### config.mk
export PLATFORM = ihp-sg13g2
export DESIGN_NAME = dm_cache_controller
export DESIGN_NICKNAME = d
export VERILOG_FILES = /design/src/rtl/dm_cache_controller.sv
export SDC_FILE = /design/constraint.sdc
export NUM_CORES = 1
export LEC_CHECK = 0
export ABC_AREA = 1
export BUFFER_PORTS_ARGS = -buffer_cell sg13g2_buf_2
export CAP_MARGIN = 25
export CORE_AREA = 35 35 228 231
export CTS_BUF_LIST = sg13g2_buf_4 sg13g2_buf_8
export DETAILED_ROUTE_END_ITERATION = 16
export DIE_AREA = 0 0 263 266
export PLACE_DENSITY = 0.79
export SLEW_MARGIN = 5
export SYNTH_ARGS = -nofsm -noshare
export SYNTH_HDL_FRONTEND = slang
export SYNTH_SLANG_ARGS = --single-unit
### constraint.sdc
create_clock -name clk -period 5.29 [get_ports clk]
set_clock_uncertainty 0.05 [all_clocks]
set_input_delay 0.529 -clock clk [delete_from_list [all_inputs] [get_ports clk]]
set_output_delay 0.529 -clock clk [all_outputs]
set_load 0.05 [all_outputs]
### src/rtl/dm_cache_controller.sv
// Sequencing controller for a direct-mapped, read-only cache: tag lookup, line fetch on miss,
// array fill and single-word return. Optional hit/miss counters under `CACHE_STATS_EN`.
module dm_cache_controller #(
  parameter int unsigned ADDR_W   = 15,
  parameter int unsigned TAG_W    = 3,
  parameter int unsigned INDEX_W  = 10,
  parameter int unsigned OFFSET_W = 2,
  parameter int unsigned WORD_W   = 32,
  localparam int unsigned WORDS   = 1 << OFFSET_W,
  localparam int unsigned LINE_W  = WORD_W * WORDS
) (
  input  logic                clk,
  input  logic                rst,
  input  logic                cpu_read,
  input  logic [ADDR_W-1:0]   cpu_address,
  output logic                cpu_ready,
  output logic [WORD_W-1:0]   cpu_data,
  output logic                busy,
  output logic [INDEX_W-1:0]  arr_index,
  input  logic [TAG_W-1:0]    arr_tag_rd,
  input  logic                arr_valid_rd,
  input  logic [LINE_W-1:0]   arr_line_rd,
  output logic                arr_write,
  output logic [TAG_W-1:0]    arr_tag_wr,
  output logic [LINE_W-1:0]   arr_line_wr,
  output logic                mem_read,
  output logic [ADDR_W-1:0]   mem_address,
  input  logic                mem_ready,
  input  logic [LINE_W-1:0]   mem_line
`ifdef CACHE_STATS_EN
  ,
  output logic [15:0]         hit_count,
  output logic [15:0]         miss_count
`endif
);

  typedef enum logic [2:0] {StIdle, StLookup, StMemWait, StFill, StRespond} state_e;

  state_e              state_q, state_d;
  logic [ADDR_W-1:0]   req_q, req_d;
  logic [LINE_W-1:0]   line_q, line_d;
  logic [WORD_W-1:0]   data_q, data_d;
  logic                done_q, done_d;

  logic [TAG_W-1:0]    req_tag;
  logic [INDEX_W-1:0]  req_index;
  logic [OFFSET_W-1:0] req_off;
  logic                hit;
  logic [WORD_W-1:0]   hit_word, fill_word;

  assign req_tag   = req_q[ADDR_W-1 -: TAG_W];
  assign req_index = req_q[OFFSET_W +: INDEX_W];
  assign req_off   = req_q[OFFSET_W-1:0];
  assign hit       = arr_valid_rd && (arr_tag_rd == req_tag);

  always_comb begin
    hit_word  = '0;
    fill_word = '0;
    for (int k = 0; k < WORDS; k++) begin
      if (OFFSET_W'(k) == req_off) begin
        hit_word  = arr_line_rd[k*WORD_W +: WORD_W];
        fill_word = line_q[k*WORD_W +: WORD_W];
      end
    end
  end

  always_comb begin
    state_d = state_q;
    req_d   = req_q;
    line_d  = line_q;
    data_d  = data_q;
    done_d  = done_q;
    case (state_q)
      StIdle: begin
        if (cpu_read) begin
          req_d   = cpu_address;
          state_d = StLookup;
        end
      end
      StLookup: begin
        if (hit) begin
          data_d  = hit_word;
          state_d = StRespond;
        end else begin
          state_d = StMemWait;
        end
      end
      StMemWait: begin
        // Line is captured on mem_ready; the request drops for one cycle before the fill.
        if (done_q) begin
          done_d  = 1'b0;
          state_d = StFill;
        end else if (mem_ready) begin
          line_d = mem_line;
          done_d = 1'b1;
        end
      end
      StFill: begin
        data_d  = fill_word;
        state_d = StRespond;
      end
      StRespond: state_d = StIdle;
      default:   state_d = StIdle;
    endcase
  end

  always_ff @(posedge clk or posedge rst) begin
    if (rst) begin
      state_q <= StIdle;
      req_q   <= '0;
      line_q  <= '0;
      data_q  <= '0;
      done_q  <= 1'b0;
    end else begin
      state_q <= state_d;
      req_q   <= req_d;
      line_q  <= line_d;
      data_q  <= data_d;
      done_q  <= done_d;
    end
  end

  always_comb begin
    busy        = (state_q != StIdle);
    cpu_ready   = (state_q == StRespond);
    cpu_data    = data_q;
    mem_read    = (state_q == StMemWait) && !done_q;
    mem_address = {req_tag, req_index, {OFFSET_W{1'b0}}};
    arr_write   = (state_q == StFill);
    arr_tag_wr  = req_tag;
    arr_line_wr = line_q;
    // Idle follows the CPU so the tag read is ready by the lookup cycle.
    if (state_q == StIdle) begin
      arr_index = rst ? '0 : cpu_address[OFFSET_W +: INDEX_W];
    end else begin
      arr_index = req_index;
    end
  end

`ifdef CACHE_STATS_EN
  logic [15:0] hit_q, miss_q;

  always_ff @(posedge clk or posedge rst) begin
    if (rst) begin
      hit_q  <= '0;
      miss_q <= '0;
    end else if (state_q == StLookup) begin
      if (hit && (hit_q != 16'hFFFF)) begin
        hit_q <= hit_q + 16'd1;
      end
      if (!hit && (miss_q != 16'hFFFF)) begin
        miss_q <= miss_q + 16'd1;
      end
    end
  end

  assign hit_count  = hit_q;
  assign miss_count = miss_q;
`endif

endmodule

==> qor.csv, run 1 <==
metric,value,unit
die_y,266,um
violations,max-fanout violations,
grt_max_degree,17,
yosys.area.top_type,dfrbpq_1,
vias,10330,
final_util,61.78,%
drv_slew,0,
ys_seq_elements,179,
total_power,0.007738,W
grt_overflow,0,
post_drt_wl_per_cell,39.70,um
grt_usage,11.99,%
drv_fanout,1,
worstPathRequired,4710,ps
drive_above_1_share,31.27,%
ir_drop,5.000,mV
hold_path.class,flip-flop to flip-flop,
die_w,263,um
io_pins,471,
routed_via_density,6.141,
crit_path_end_kind,output port,
synthesis.area,17560,um2
cpMaxStageDelayCell,dfrbpq_1,
syn_avg_cell_area,15.74,um2
drt-metal2-wl,32780,um
synth_ff_type,dfrbpq_1,
dr.first_iter.drc_count,789,
maxSlewHeadroom,80.87,%
cp_common_cell,buf_1,
post_cts_resized,0,
cts_buffer_depth,3,
tap_cells,0,
start_util,47.21,%
root_buffer,buf_8,
yosysMostFrequentCell,nand3_1,
path_max_fanout,8,
comb_power_share,45.9,%
dr.pass1.iters,5,
tightest_slew,479.7,ps
layoutNonFillerInstCount,1682,
clk_pin_slew_worst_paths,30,ps
p_sw_share,41.90,%
fin_setup_tns,0,ps
ant_nets,0,
ys_top_cells_by_area,"dfrbpq_1 (50%), nand3_1 (11%), mux2_1 (10%), nand2_1 (7.2%), nor2_1 (5.5%)",
dr_wl_metal3,30870,um
postCtsSetupRepairBufs,0,
drcViolationCount,0,
grt_pass1_wl,89910,um
cts_tree,done,
critPathLaunchType,flip-flop,
p_per_area,336.7,nW/um2
place_inst,1620,
area_delta_synth_final,30.86,%
fp.coreArea,37200,um2
h-tree-depth,5,
clock_power_share,14.3,%
hold_viol,0,
synthCells,1116,
crit_type,flip-flop to output port,
synth_commonest_cells,"nand3_1 (206), dfrbpq_1 (179), nand2_1 (175)",
p_int,0.004495,W
leakagePower,1043,nW
fin_crit_sh,40.43,%
cts_sinks,179,
crit_chain,nor2_1 -> nand2_1 -> buf_1 -> buf_1 -> nor3_1 -> a21o_1 -> buf_2,
ys_seq_area_share,49.93,%
numCtsBuffers,49,
dpl.hpwl,57570,um
globalplace.congestion,0.6353,
nets,1950,
portBuffers,468,
antenna_found_initial,0,
yosysUniqueCellTypes,23,
metal4_wirelength,3114,um
insertion_delay,310,ps
cts-hold-fix-buffers,0,
drt-total-wl,66770,um
antenna_cells,0,
setup_viol,0,
topRoutingLayerUsed,Metal5,
dieArea,69960,um2
critPathArrivalTime,1560,ps
seq_power_share,39.9,%
grt_pass1_vias,10300,
netlist.area_leader.share,49.93,%
core.rowCount,51,
fmax,467.5,MHz
fin_crit,2139,ps
yosys_warnings,1,
p_sw,0.003242,W
status,"complete, but fails checks",
cap_violations,0,
slowest_delay,220,ps
rsz0062_at_grt,no,
whs,257.1,ps
-- stage by stage --
stage	setup slack [ps]	instance area, um2
2_1_floorplan	1295	17570
3_3_place_gp	3180	21750
3_5_place_dp	3117	21750
4_1_cts	3159	22980
5_1_grt	3020	22980
6_report	3151	22980
-- power by group through the flow --
| stage | Combinational [W] | Clock, W | Sequential (W) |
|---|---|---|---|
| 5_1_grt | 0.00378 | 0.00115 | 0.00314 |
| 6_report | 0.00355 | 0.00110 | 0.00308 |
| 3_5_place_dp | 0.00353 | 0 | 0.00309 |
| 4_1_cts | 0.00355 | 0.00110 | 0.00308 |
| 2_1_floorplan | 0.00150 | 0 | 0.00390 |
| 3_3_place_gp | 0.00349 | 0 | 0.00308 |
-- layout by cell type (no fill, tap or decap), drive strengths merged --
cell type | synthesis | routed
tielo | 1 | 2
a21o | 10 | 10
nor3 | 18 | 18
inv | 66 | 79
nor4 | 1 | 1
dfrbpq | 179 | 179
nand2 | 178 | 178
nor2b | 26 | 26
nand3 | 206 | 206
buf | 101 | 653
xor2 | 3 | 3
mux2 | 98 | 98
a21oi | 35 | 35
o21ai | 57 | 57
nor2 | 137 | 137
-- area by class of cell --
cell class	count	area [um2]
Fill cell	1971	14220
Sequential cell	179	8769
Multi-Input combinational cell	769	7370
Timing Repair Buffer	604	5233
Clock buffer	49	1156
Inverter	66	368.3
Clock inverter	13	70.76
Tie cell	2	14.52
-- kinds of logic after synthesis --
logic type	after synthesis	share of synthesized area, %
AO/OA/AOI/OAI	102	5.476
XOR/XNOR	3	0.2480
buffers and inverters	167	8.059
flip-flops	179	49.93
multiplexers	98	10.13
other	1	0.04133
AND/OR/NAND/NOR	566	26.12
-- worst paths after layout --
path / to / start / cells past startpoint / slack (ps)
min in group asynchronous: arr_line_wr[114]$_DFFE_PP0P_ / rst / 2 / 550
worst min register to register: cpu_data[15]$_DFFE_PP0P_ / cpu_data[15]$_DFFE_PP0P_ / 2 / 260
worst max-delay path: arr_index[2] / state_q[2]$_DFFE_PP0P_ / 7 / 3150
worst max register to register: arr_line_wr[108]$_DFFE_PP0P_ / state_q[0]$_DFFE_PP0P_ / 10 / 3280
max in group asynchronous: arr_line_wr[73]$_DFFE_PP0P_ / rst / 7 / 3380
worst min-delay path: cpu_data[15]$_DFFE_PP0P_ / cpu_data[15]$_DFFE_PP0P_ / 2 / 260
-- critical path, delay by kind of cell (launching register included) --
family / cells / cell delay [ps]
compound gates: 1 / 100
simple gates: 3 / 430
buf+inv: 3 / 500
flops: 1 / 220
-- layer usage --
layer / vias to the layer above / global-route usage [%]
Metal1: 4944 / -
Metal2: 4982 / 28.35
Metal3: 402 / 19.97
Metal4: 2 / 0.5543
Metal5: - / 0
-- registers in the layout, summed over array words and instances (netlist names) --
signal and count:
cpu_data 32, done_q 1, state_q 3, req_q 15
arr_line_wr 128
Power figures use the tool's default switching activity.
==> run 2: changes to the inputs <==
==> constraint.sdc (replaced) <==
create_clock -name clk -period 2.19 [get_ports clk]
set_clock_uncertainty 0.05 [all_clocks]
set_input_delay 0.219 -clock clk [delete_from_list [all_inputs] [get_ports clk]]
set_output_delay 0.219 -clock clk [all_outputs]
set_load 0.05 [all_outputs]
==> run 2 against run 1 <==
  * The run still ends with max-fanout violations unresolved
  * Total power increased by 140%
  * Cell area increased by 0.54%
  * Worst hold slack got worse by 220 ps
  * Largest power group unchanged
==> qor.csv, run 2 (same netlist as run 1, synthesis figures left out) <==
metric,value,unit,change
antenna_cells,0,,unchanged
mostFrequentLayoutCell,buf_2,,unchanged
start_util,47.21,%,unchanged
drive_above_1_share,31.50,%,was 31.27%
worstPathRequired,1920,ps,was 4710 ps
io_pins,471,,unchanged
setup_viol,0,,unchanged
tap_cells,0,,unchanged
crit_path_end_kind,output port,,unchanged
worstReg2RegStart,state_q[0]$_DFFE_PP0P_,,unchanged
post_cts_resized,0,,unchanged
grt_usage,11.97,%,was 11.99%
routed_via_density,6.047,,was 6.141
hold_viol,0,,unchanged
die_w,263,um,unchanged
cts_sinks,179,,unchanged
grt_pass1_wl,89470,um,was 89910 um
h-tree-depth,5,,unchanged
dr.pass1.iters,5,,unchanged
leakagePower,1039,nW,was 1043 nW
ir_drop,17.32,mV,was 5.000 mV
largest_reg_flops,128,,unchanged
drv_fanout,1,,unchanged
portBuffers,468,,unchanged
clk_pin_slew_worst_paths,30,ps,about the same
drcViolationCount,0,,unchanged
root_buffer,buf_8,,unchanged
total_power,0.01873,W,was 0.007738 W
tightest_slew,470.6,ps,was 479.7 ps
core.rowCount,51,,unchanged
dpl.hpwl,57380,um,was 57570 um
cts-hold-fix-buffers,0,,unchanged
nets,1963,,was 1950
grt_overflow,0,,unchanged
metal4_wirelength,2092,um,was 3114 um
p_per_area,810.6,nW/um2,was 336.7 nW/um2
path_max_fanout,8,,unchanged
cts_tree,done,,unchanged
vias,10249,,was 10330
drt-total-wl,66750,um,was 66770 um
layout_common_cells,"buf_2 (473), nand3_1 (206), dfrbpq_1 (179)",,"was buf_2 (468), nand3_1 (206), dfrbpq_1 (179)"
insertion_delay,310,ps,about the same
area_delta_synth_final,31.56,%,was 30.86%
dr.first_iter.drc_count,773,,was 789
rrSetupSlack,530,ps,was 3280 ps
drt-metal2-wl,33380,um,was 32780 um
antenna_found_initial,0,,unchanged
post_drt_wl_per_cell,39.38,um,was 39.70 um
fin_crit,1802,ps,
postCtsSetupRepairBufs,0,,unchanged
hold_path.class,input port to flip-flop,,was flip-flop to flip-flop
maxSlewHeadroom,81.23,%,was 80.87%
rr_endpoint,arr_line_wr[23]$_DFFE_PP0P_,,was arr_line_wr[108]$_DFFE_PP0P_
crit_type,flip-flop to output port,,unchanged
cts_buffer_depth,3,,unchanged
hold_depth,3,,was 2
ant_nets,0,,unchanged
grt_max_degree,17,,unchanged
hold_start,mem_line[62],,was cpu_data[15]$_DFFE_PP0P_
globalplace.congestion,0.6380,,was 0.6353
min_to,arr_line_wr[62]$_DFFE_PP0P_,,was cpu_data[15]$_DFFE_PP0P_
dieArea,69960,um2,unchanged
numCtsBuffers,49,,unchanged
status,"complete, but fails checks",,unchanged
cap_violations,0,,unchanged
violations,max-fanout violations,,unchanged
grt_pass1_vias,10245,,was 10300
ff2ff_path_depth,8,,was 10
fin_crit_sh,82.28,%,
dr_wl_metal3,31260,um,was 30870 um
rsz0062_at_grt,no,,unchanged
fin_setup_tns,0,ps,unchanged
drv_slew,0,,unchanged
die_y,266,um,unchanged
critPathArrivalTime,1530,ps,was 1560 ps
fp.coreArea,37200,um2,unchanged
critPathLaunchType,flip-flop,,unchanged
fmax,554.9,MHz,
## run 2: cell count changes in the layout (fill, tap and decap cells not counted), sizes merged
| cell | previous run | this run |
|---|---|---|
| buf | 653 | 666 |
## run 2: power breakdown
| part | internal, W | switching (W) | total (W) |
|---|---|---|---|
| registers | 0.00657 | 0.000861 | 0.00744 |
| clock network | 0.00166 | 0.00100 | 0.00266 |
| logic | 0.00266 | 0.00598 | 0.00863 |
| total | 0.0109 | 0.00784 | 0.0187 |
## run 2: final cells by class
cell class,count,area (um2)
Clock buffer,49,1156
Clock inverter,13,70.76
Inverter,66,373.8
Multi-Input combinational cell,769,7370
Fill cell,1949,14090
Tie cell,2,14.52
Timing Repair Buffer,617,5351
Sequential cell,179,8769
## run 2: per-stage QoR
stage	hold WS (ps)	cells	util (%)	cell area, um2	setup slack, ps
2_1_floorplan	225.7	1117	-	17570	725.4
3_3_place_gp	236.7	1633	58.81	21880	628.3
3_5_place_dp	240.8	1633	58.81	21880	599.2
4_1_cts	11.78	1695	62.11	23100	398.1
5_1_grt	4.553	1695	62.11	23100	310.2
6_report	38.77	1695	62.11	23100	388.0
## run 2: worst max path at each step
stage,startpoint,cells past startpoint,slack (ps),to
after global placement,state_q[0]$_DFFE_PP0P_,8,630,arr_line_wr[120]$_DFFE_PP0P_
final,state_q[1]$_DFFE_PP0P_,7,390,arr_index[5]
after global routing,state_q[1]$_DFFE_PP0P_,7,310,arr_index[5]
after CTS,state_q[1]$_DFFE_PP0P_,7,400,arr_index[3]
after detailed placement,state_q[0]$_DFFE_PP0P_,8,600,arr_line_wr[108]$_DFFE_PP0P_
after floorplan,rst,2,730,arr_line_wr[0]$_DFFE_PP0P_
## run 2: critical path, stage by stage (launching register included)
cell      delay [ps]
dfrbpq_1         220
nor2_1           100
nand2_1          210
buf_1            190
buf_1            160
nor3_1           100
a21o_1           100
buf_2            150
## run 2: layer usage
layer	up-vias	part of all wire (%)	global-route usage, %
Metal1	4965	-	-
Metal2	4927	50	28.36
Metal3	355	47	20.29
Metal4	2	3.1	0.05543
Metal5	-	0.045	0
==> run 3: changes to the inputs <==
--- a/config.mk
+++ b/config.mk
@@ -5,14 +5,14 @@
 export SDC_FILE = /design/constraint.sdc
 export NUM_CORES = 1
 export LEC_CHECK = 0
-export ABC_AREA = 1
+export ABC_AREA = 0
 export BUFFER_PORTS_ARGS = -buffer_cell sg13g2_buf_2
 export CAP_MARGIN = 25
-export CORE_AREA = 35 35 228 231
+export CORE_AREA = 35 35 223 226
 export CTS_BUF_LIST = sg13g2_buf_4 sg13g2_buf_8
 export DETAILED_ROUTE_END_ITERATION = 16
-export DIE_AREA = 0 0 263 266
-export PLACE_DENSITY = 0.79
+export DIE_AREA = 0 0 258 261
+export PLACE_DENSITY = 0.81
 export SLEW_MARGIN = 5
 export SYNTH_ARGS = -nofsm -noshare
 export SYNTH_HDL_FRONTEND = slang
==> constraint.sdc (replaced) <==
create_clock -name clk -period 1.8 [get_ports clk]
set_clock_uncertainty 0.05 [all_clocks]
set_input_delay 0.18 -clock clk [delete_from_list [all_inputs] [get_ports clk]]
set_output_delay 0.18 -clock clk [all_outputs]
set_load 0.05 [all_outputs]
==> run 3 against run 2 <==
  * The run still ends with max-fanout violations unresolved
  * Largest cell class unchanged
  * Worst hold slack worse by 13 ps
  * Final cell count shrank 26%
  * Global-route usage decreased by 1.8 points
  * Highest routed layer is now Metal4
==> qor.csv, run 3 <==
metric,value,unit,change
status,"complete, but fails checks",,unchanged
violations,max-fanout violations,,unchanged
netlist.area_leader.share,52.30,%,was 49.93%
hold_path.class,input port to flip-flop,,unchanged
drt-total-wl,56720,um,was 66750 um
h-tree-depth,5,,unchanged
nets,1530,,was 1963
comb_power_share,47.5,%,was 46.1%
clock_power_share,13.5,%,was 14.2%
root_buffer,buf_8,,unchanged
ys_seq_area_share,52.30,%,was 49.93%
yosysMostFrequentCell,mux2_1,,was nand3_1
largest_reg_flops,128,,unchanged
cap_violations,0,,unchanged
drcViolationCount,0,,unchanged
crit_chain,inv_1 -> nand3_1 -> buf_1 -> buf_2 -> inv_1 -> buf_2,,was nor2_1 -> nand2_1 -> buf_1 -> buf_1 -> nor3_1 -> a21o_1 -> buf_2
grt_overflow,0,,unchanged
tightest_slew,288.9,ps,was 470.6 ps
dr.pass1.iters,5,,unchanged
synthesis.area,16770,um2,was 17560 um2
seq_power_share,39.0,%,was 39.7%
ys_top_cells_by_area,"dfrbpq_1 (52%), mux2_1 (22%), mux4_1 (15%), buf_16 (4.1%), buf_8 (1.7%)",,"was dfrbpq_1 (50%), nand3_1 (11%), mux2_1 (10%), nand2_1 (7.2%), nor2_1 (5.5%)"
p_sw,0.008600,W,was 0.007841 W
portBuffers,468,,unchanged
hold_start,mem_line[124],,was mem_line[62]
critPathLaunch,state_q[2]$_DFFE_PP0P_,,was state_q[1]$_DFFE_PP0P_
mostFrequentLayoutCell,buf_2,,unchanged
drive_above_1_share,43.66,%,was 31.50%
maxSlewHeadroom,88.48,%,was 81.23%
routed_via_density,6.070,,was 6.047
layout_common_cells,"buf_2 (485), mux2_1 (207), dfrbpq_1 (179)",,"was buf_2 (473), nand3_1 (206), dfrbpq_1 (179)"
critPathLaunchType,flip-flop,,unchanged
drv_fanout,1,,unchanged
insertion_delay,310,ps,about the same
synth_commonest_cells,"mux2_1 (207), dfrbpq_1 (179), mux4_1 (64)",,"was nand3_1 (206), dfrbpq_1 (179), nand2_1 (175)"
grt_pass1_vias,7984,,was 10245
slowest_delay,250,ps,was 220 ps
path_max_fanout,8,,unchanged
cts_sinks,179,,unchanged
setup_viol,0,,unchanged
path_delay_family,buffers and inverters,,unchanged
fp.coreArea,34760,um2,was 37200 um2
synth_ff_type,dfrbpq_1,,unchanged
cts_buffer_depth,3,,unchanged
dpl.hpwl,43840,um,was 57380 um
syn_avg_cell_area,29.31,um2,was 15.74 um2
grt_pass1_wl,73650,um,was 89470 um
hold_depth,2,,was 3
area_delta_synth_final,41.88,%,was 31.56%
crit_buf_inv,5,,was 3
antenna_cells,0,,unchanged
p_int,0.01495,W,was 0.01089 W
numCtsBuffers,49,,unchanged
p_sw_share,36.52,%,was 41.87%
cpMaxStageDelayCell,buf_1,,was dfrbpq_1
cts_tree,done,,unchanged
rr_endpoint,arr_line_wr[98]$_DFFE_PP0P_,,was arr_line_wr[23]$_DFFE_PP0P_
antenna_found_initial,0,,unchanged
start_util,48.23,%,was 47.21%
ir_drop,17.77,mV,was 17.32 mV
worstReg2RegStart,state_q[2]$_DFFE_PP0P_,,was state_q[0]$_DFFE_PP0P_
die_y,261,um,was 266 um
globalplace.congestion,0.6437,,was 0.6380
dieArea,67340,um2,was 69960 um2
worstPathRequired,1570,ps,was 1920 ps
ant_nets,0,,unchanged
fin_setup_tns,0,ps,unchanged
fin_crit_sh,90.65,%,
crit_path_end_kind,output port,,unchanged
yosys.area.top_type,dfrbpq_1,,unchanged
grt_usage,10.21,%,was 11.97%
ff2ff_path_depth,6,,was 8
vias,7660,,was 10249
rrSetupSlack,350,ps,was 530 ps
dr.first_iter.drc_count,567,,was 773
clk_pin_slew_worst_paths,30,ps,about the same
critPathArrivalTime,1400,ps,was 1530 ps
whs,25.79,ps,was 38.77 ps
crit_type,flip-flop to output port,,unchanged
fin_crit,1632,ps,
core.rowCount,49,,was 51
drv_slew,0,,unchanged
yosys_warnings,1,,unchanged
hold_viol,0,,unchanged
tap_cells,0,,unchanged
leakagePower,938.1,nW,was 1039 nW
synthCells,572,,was 1116
die_w,258,um,was 263 um
fmax,612.9,MHz,
min_to,arr_line_wr[124]$_DFFE_PP0P_,,was arr_line_wr[62]$_DFFE_PP0P_
post_drt_wl_per_cell,44.94,um,was 39.38 um
grt_max_degree,17,,unchanged
rsz0062_at_grt,no,,unchanged
yosysUniqueCellTypes,26,,was 23
p_per_area,989.9,nW/um2,was 810.6 nW/um2
io_pins,471,,unchanged
ys_seq_elements,179,,unchanged
[run 3: cell types whose count changed in the layout (fill, tap and decap cells not counted), moves of 9 or more]
cell | previous run | this run
mux4_1 | 0 | 64
nor2b_1 | 26 | 0
inv_1 | 75 | 18
nand2_1 | 175 | 21
a21o_1 | 10 | 1
nor2_1 | 134 | 0
buf_1 | 142 | 78
o21ai_1 | 57 | 11
dlygate4sd3_1 | 0 | 117
nor3_1 | 18 | 2
nand3_1 | 206 | 2
mux2_1 | 98 | 207
buf_2 | 473 | 485
a21oi_1 | 35 | 2
[run 3: timing repair]
item / 4_1_cts / 5_1_grt
hold buffers: 94 / 23
setup endpoints to repair: 0 / 2
resized for setup: 0 / 2
endpoints found under the hold margin: 94 / 23
setup buffers: 0 / 0
[run 3: power by group through the flow]
stage	Combinational [W]	Sequential [W]	Clock, W
3_5_place_dp	0.0110	0.00921	0
4_1_cts	0.0111	0.00917	0.00320
3_3_place_gp	0.0109	0.00915	0
5_1_grt	0.0117	0.00936	0.00336
6_report	0.0112	0.00919	0.00318
2_1_floorplan	0.00554	0.0118	0
[run 3: worst max-delay path by stage]
stage / depth (start not counted) / endpoint / slack [ps]
final: 6 / arr_write / 170
after global routing: 6 / arr_write / 40
after CTS: 6 / arr_write / 70
after detailed placement: 6 / cpu_data[1]$_DFFE_PP0P_ / 330
after global placement: 6 / cpu_data[30]$_DFFE_PP0P_ / 380
after floorplan: 4 / arr_index[0] / 9
[run 3: logic make-up after synthesis]
logic type                synth area share [%]
buffers and inverters                    7.932
DFF                                      52.30
xor gates and xnor gates                0.2597
other                                  0.04329
and+or+nand+nor                          1.742
AOI/OAI and AO/OA                       0.7791
muxes                                    36.94
[run 3: layout make-up]
cell class,count,area (um2)
Clock buffer,49,1156
Clock inverter,13,70.76
Fill cell,1400,10970
Inverter,6,34.47
Multi-Input combinational cell,322,6662
Sequential cell,179,8769
Tie cell,2,14.52
Timing Repair Buffer,691,7082
[run 3: metrics by stage]
| stage | total power [W] | cell area (um2) | util [%] | instances | setup slack (ps) |
|---|---|---|---|---|---|
| after global placement | 0.02002 | 20650 | 59.40 | 1083 | 382.4 |
| after detailed placement | 0.02017 | 20650 | 59.40 | 1083 | 327.6 |
| after floorplan | 0.01730 | 16780 | - | 573 | 8.516 |
| after global routing | 0.02440 | 23790 | 68.43 | 1262 | 38.90 |
| final | 0.02355 | 23790 | 68.43 | 1262 | 168.3 |
| after CTS | 0.02350 | 23410 | 67.34 | 1239 | 67.29 |
[run 3: metal layers]
| metal | vias up | routed length, um | GRT usage (%) |
|---|---|---|---|
| Metal5 | - | 0 | 0 |
| Metal4 | 0 | 1592 | 0.2573 |
| Metal3 | 211 | 25420 | 16.72 |
| Metal2 | 3743 | 29700 | 24.56 |
| Metal1 | 3706 | - | - |
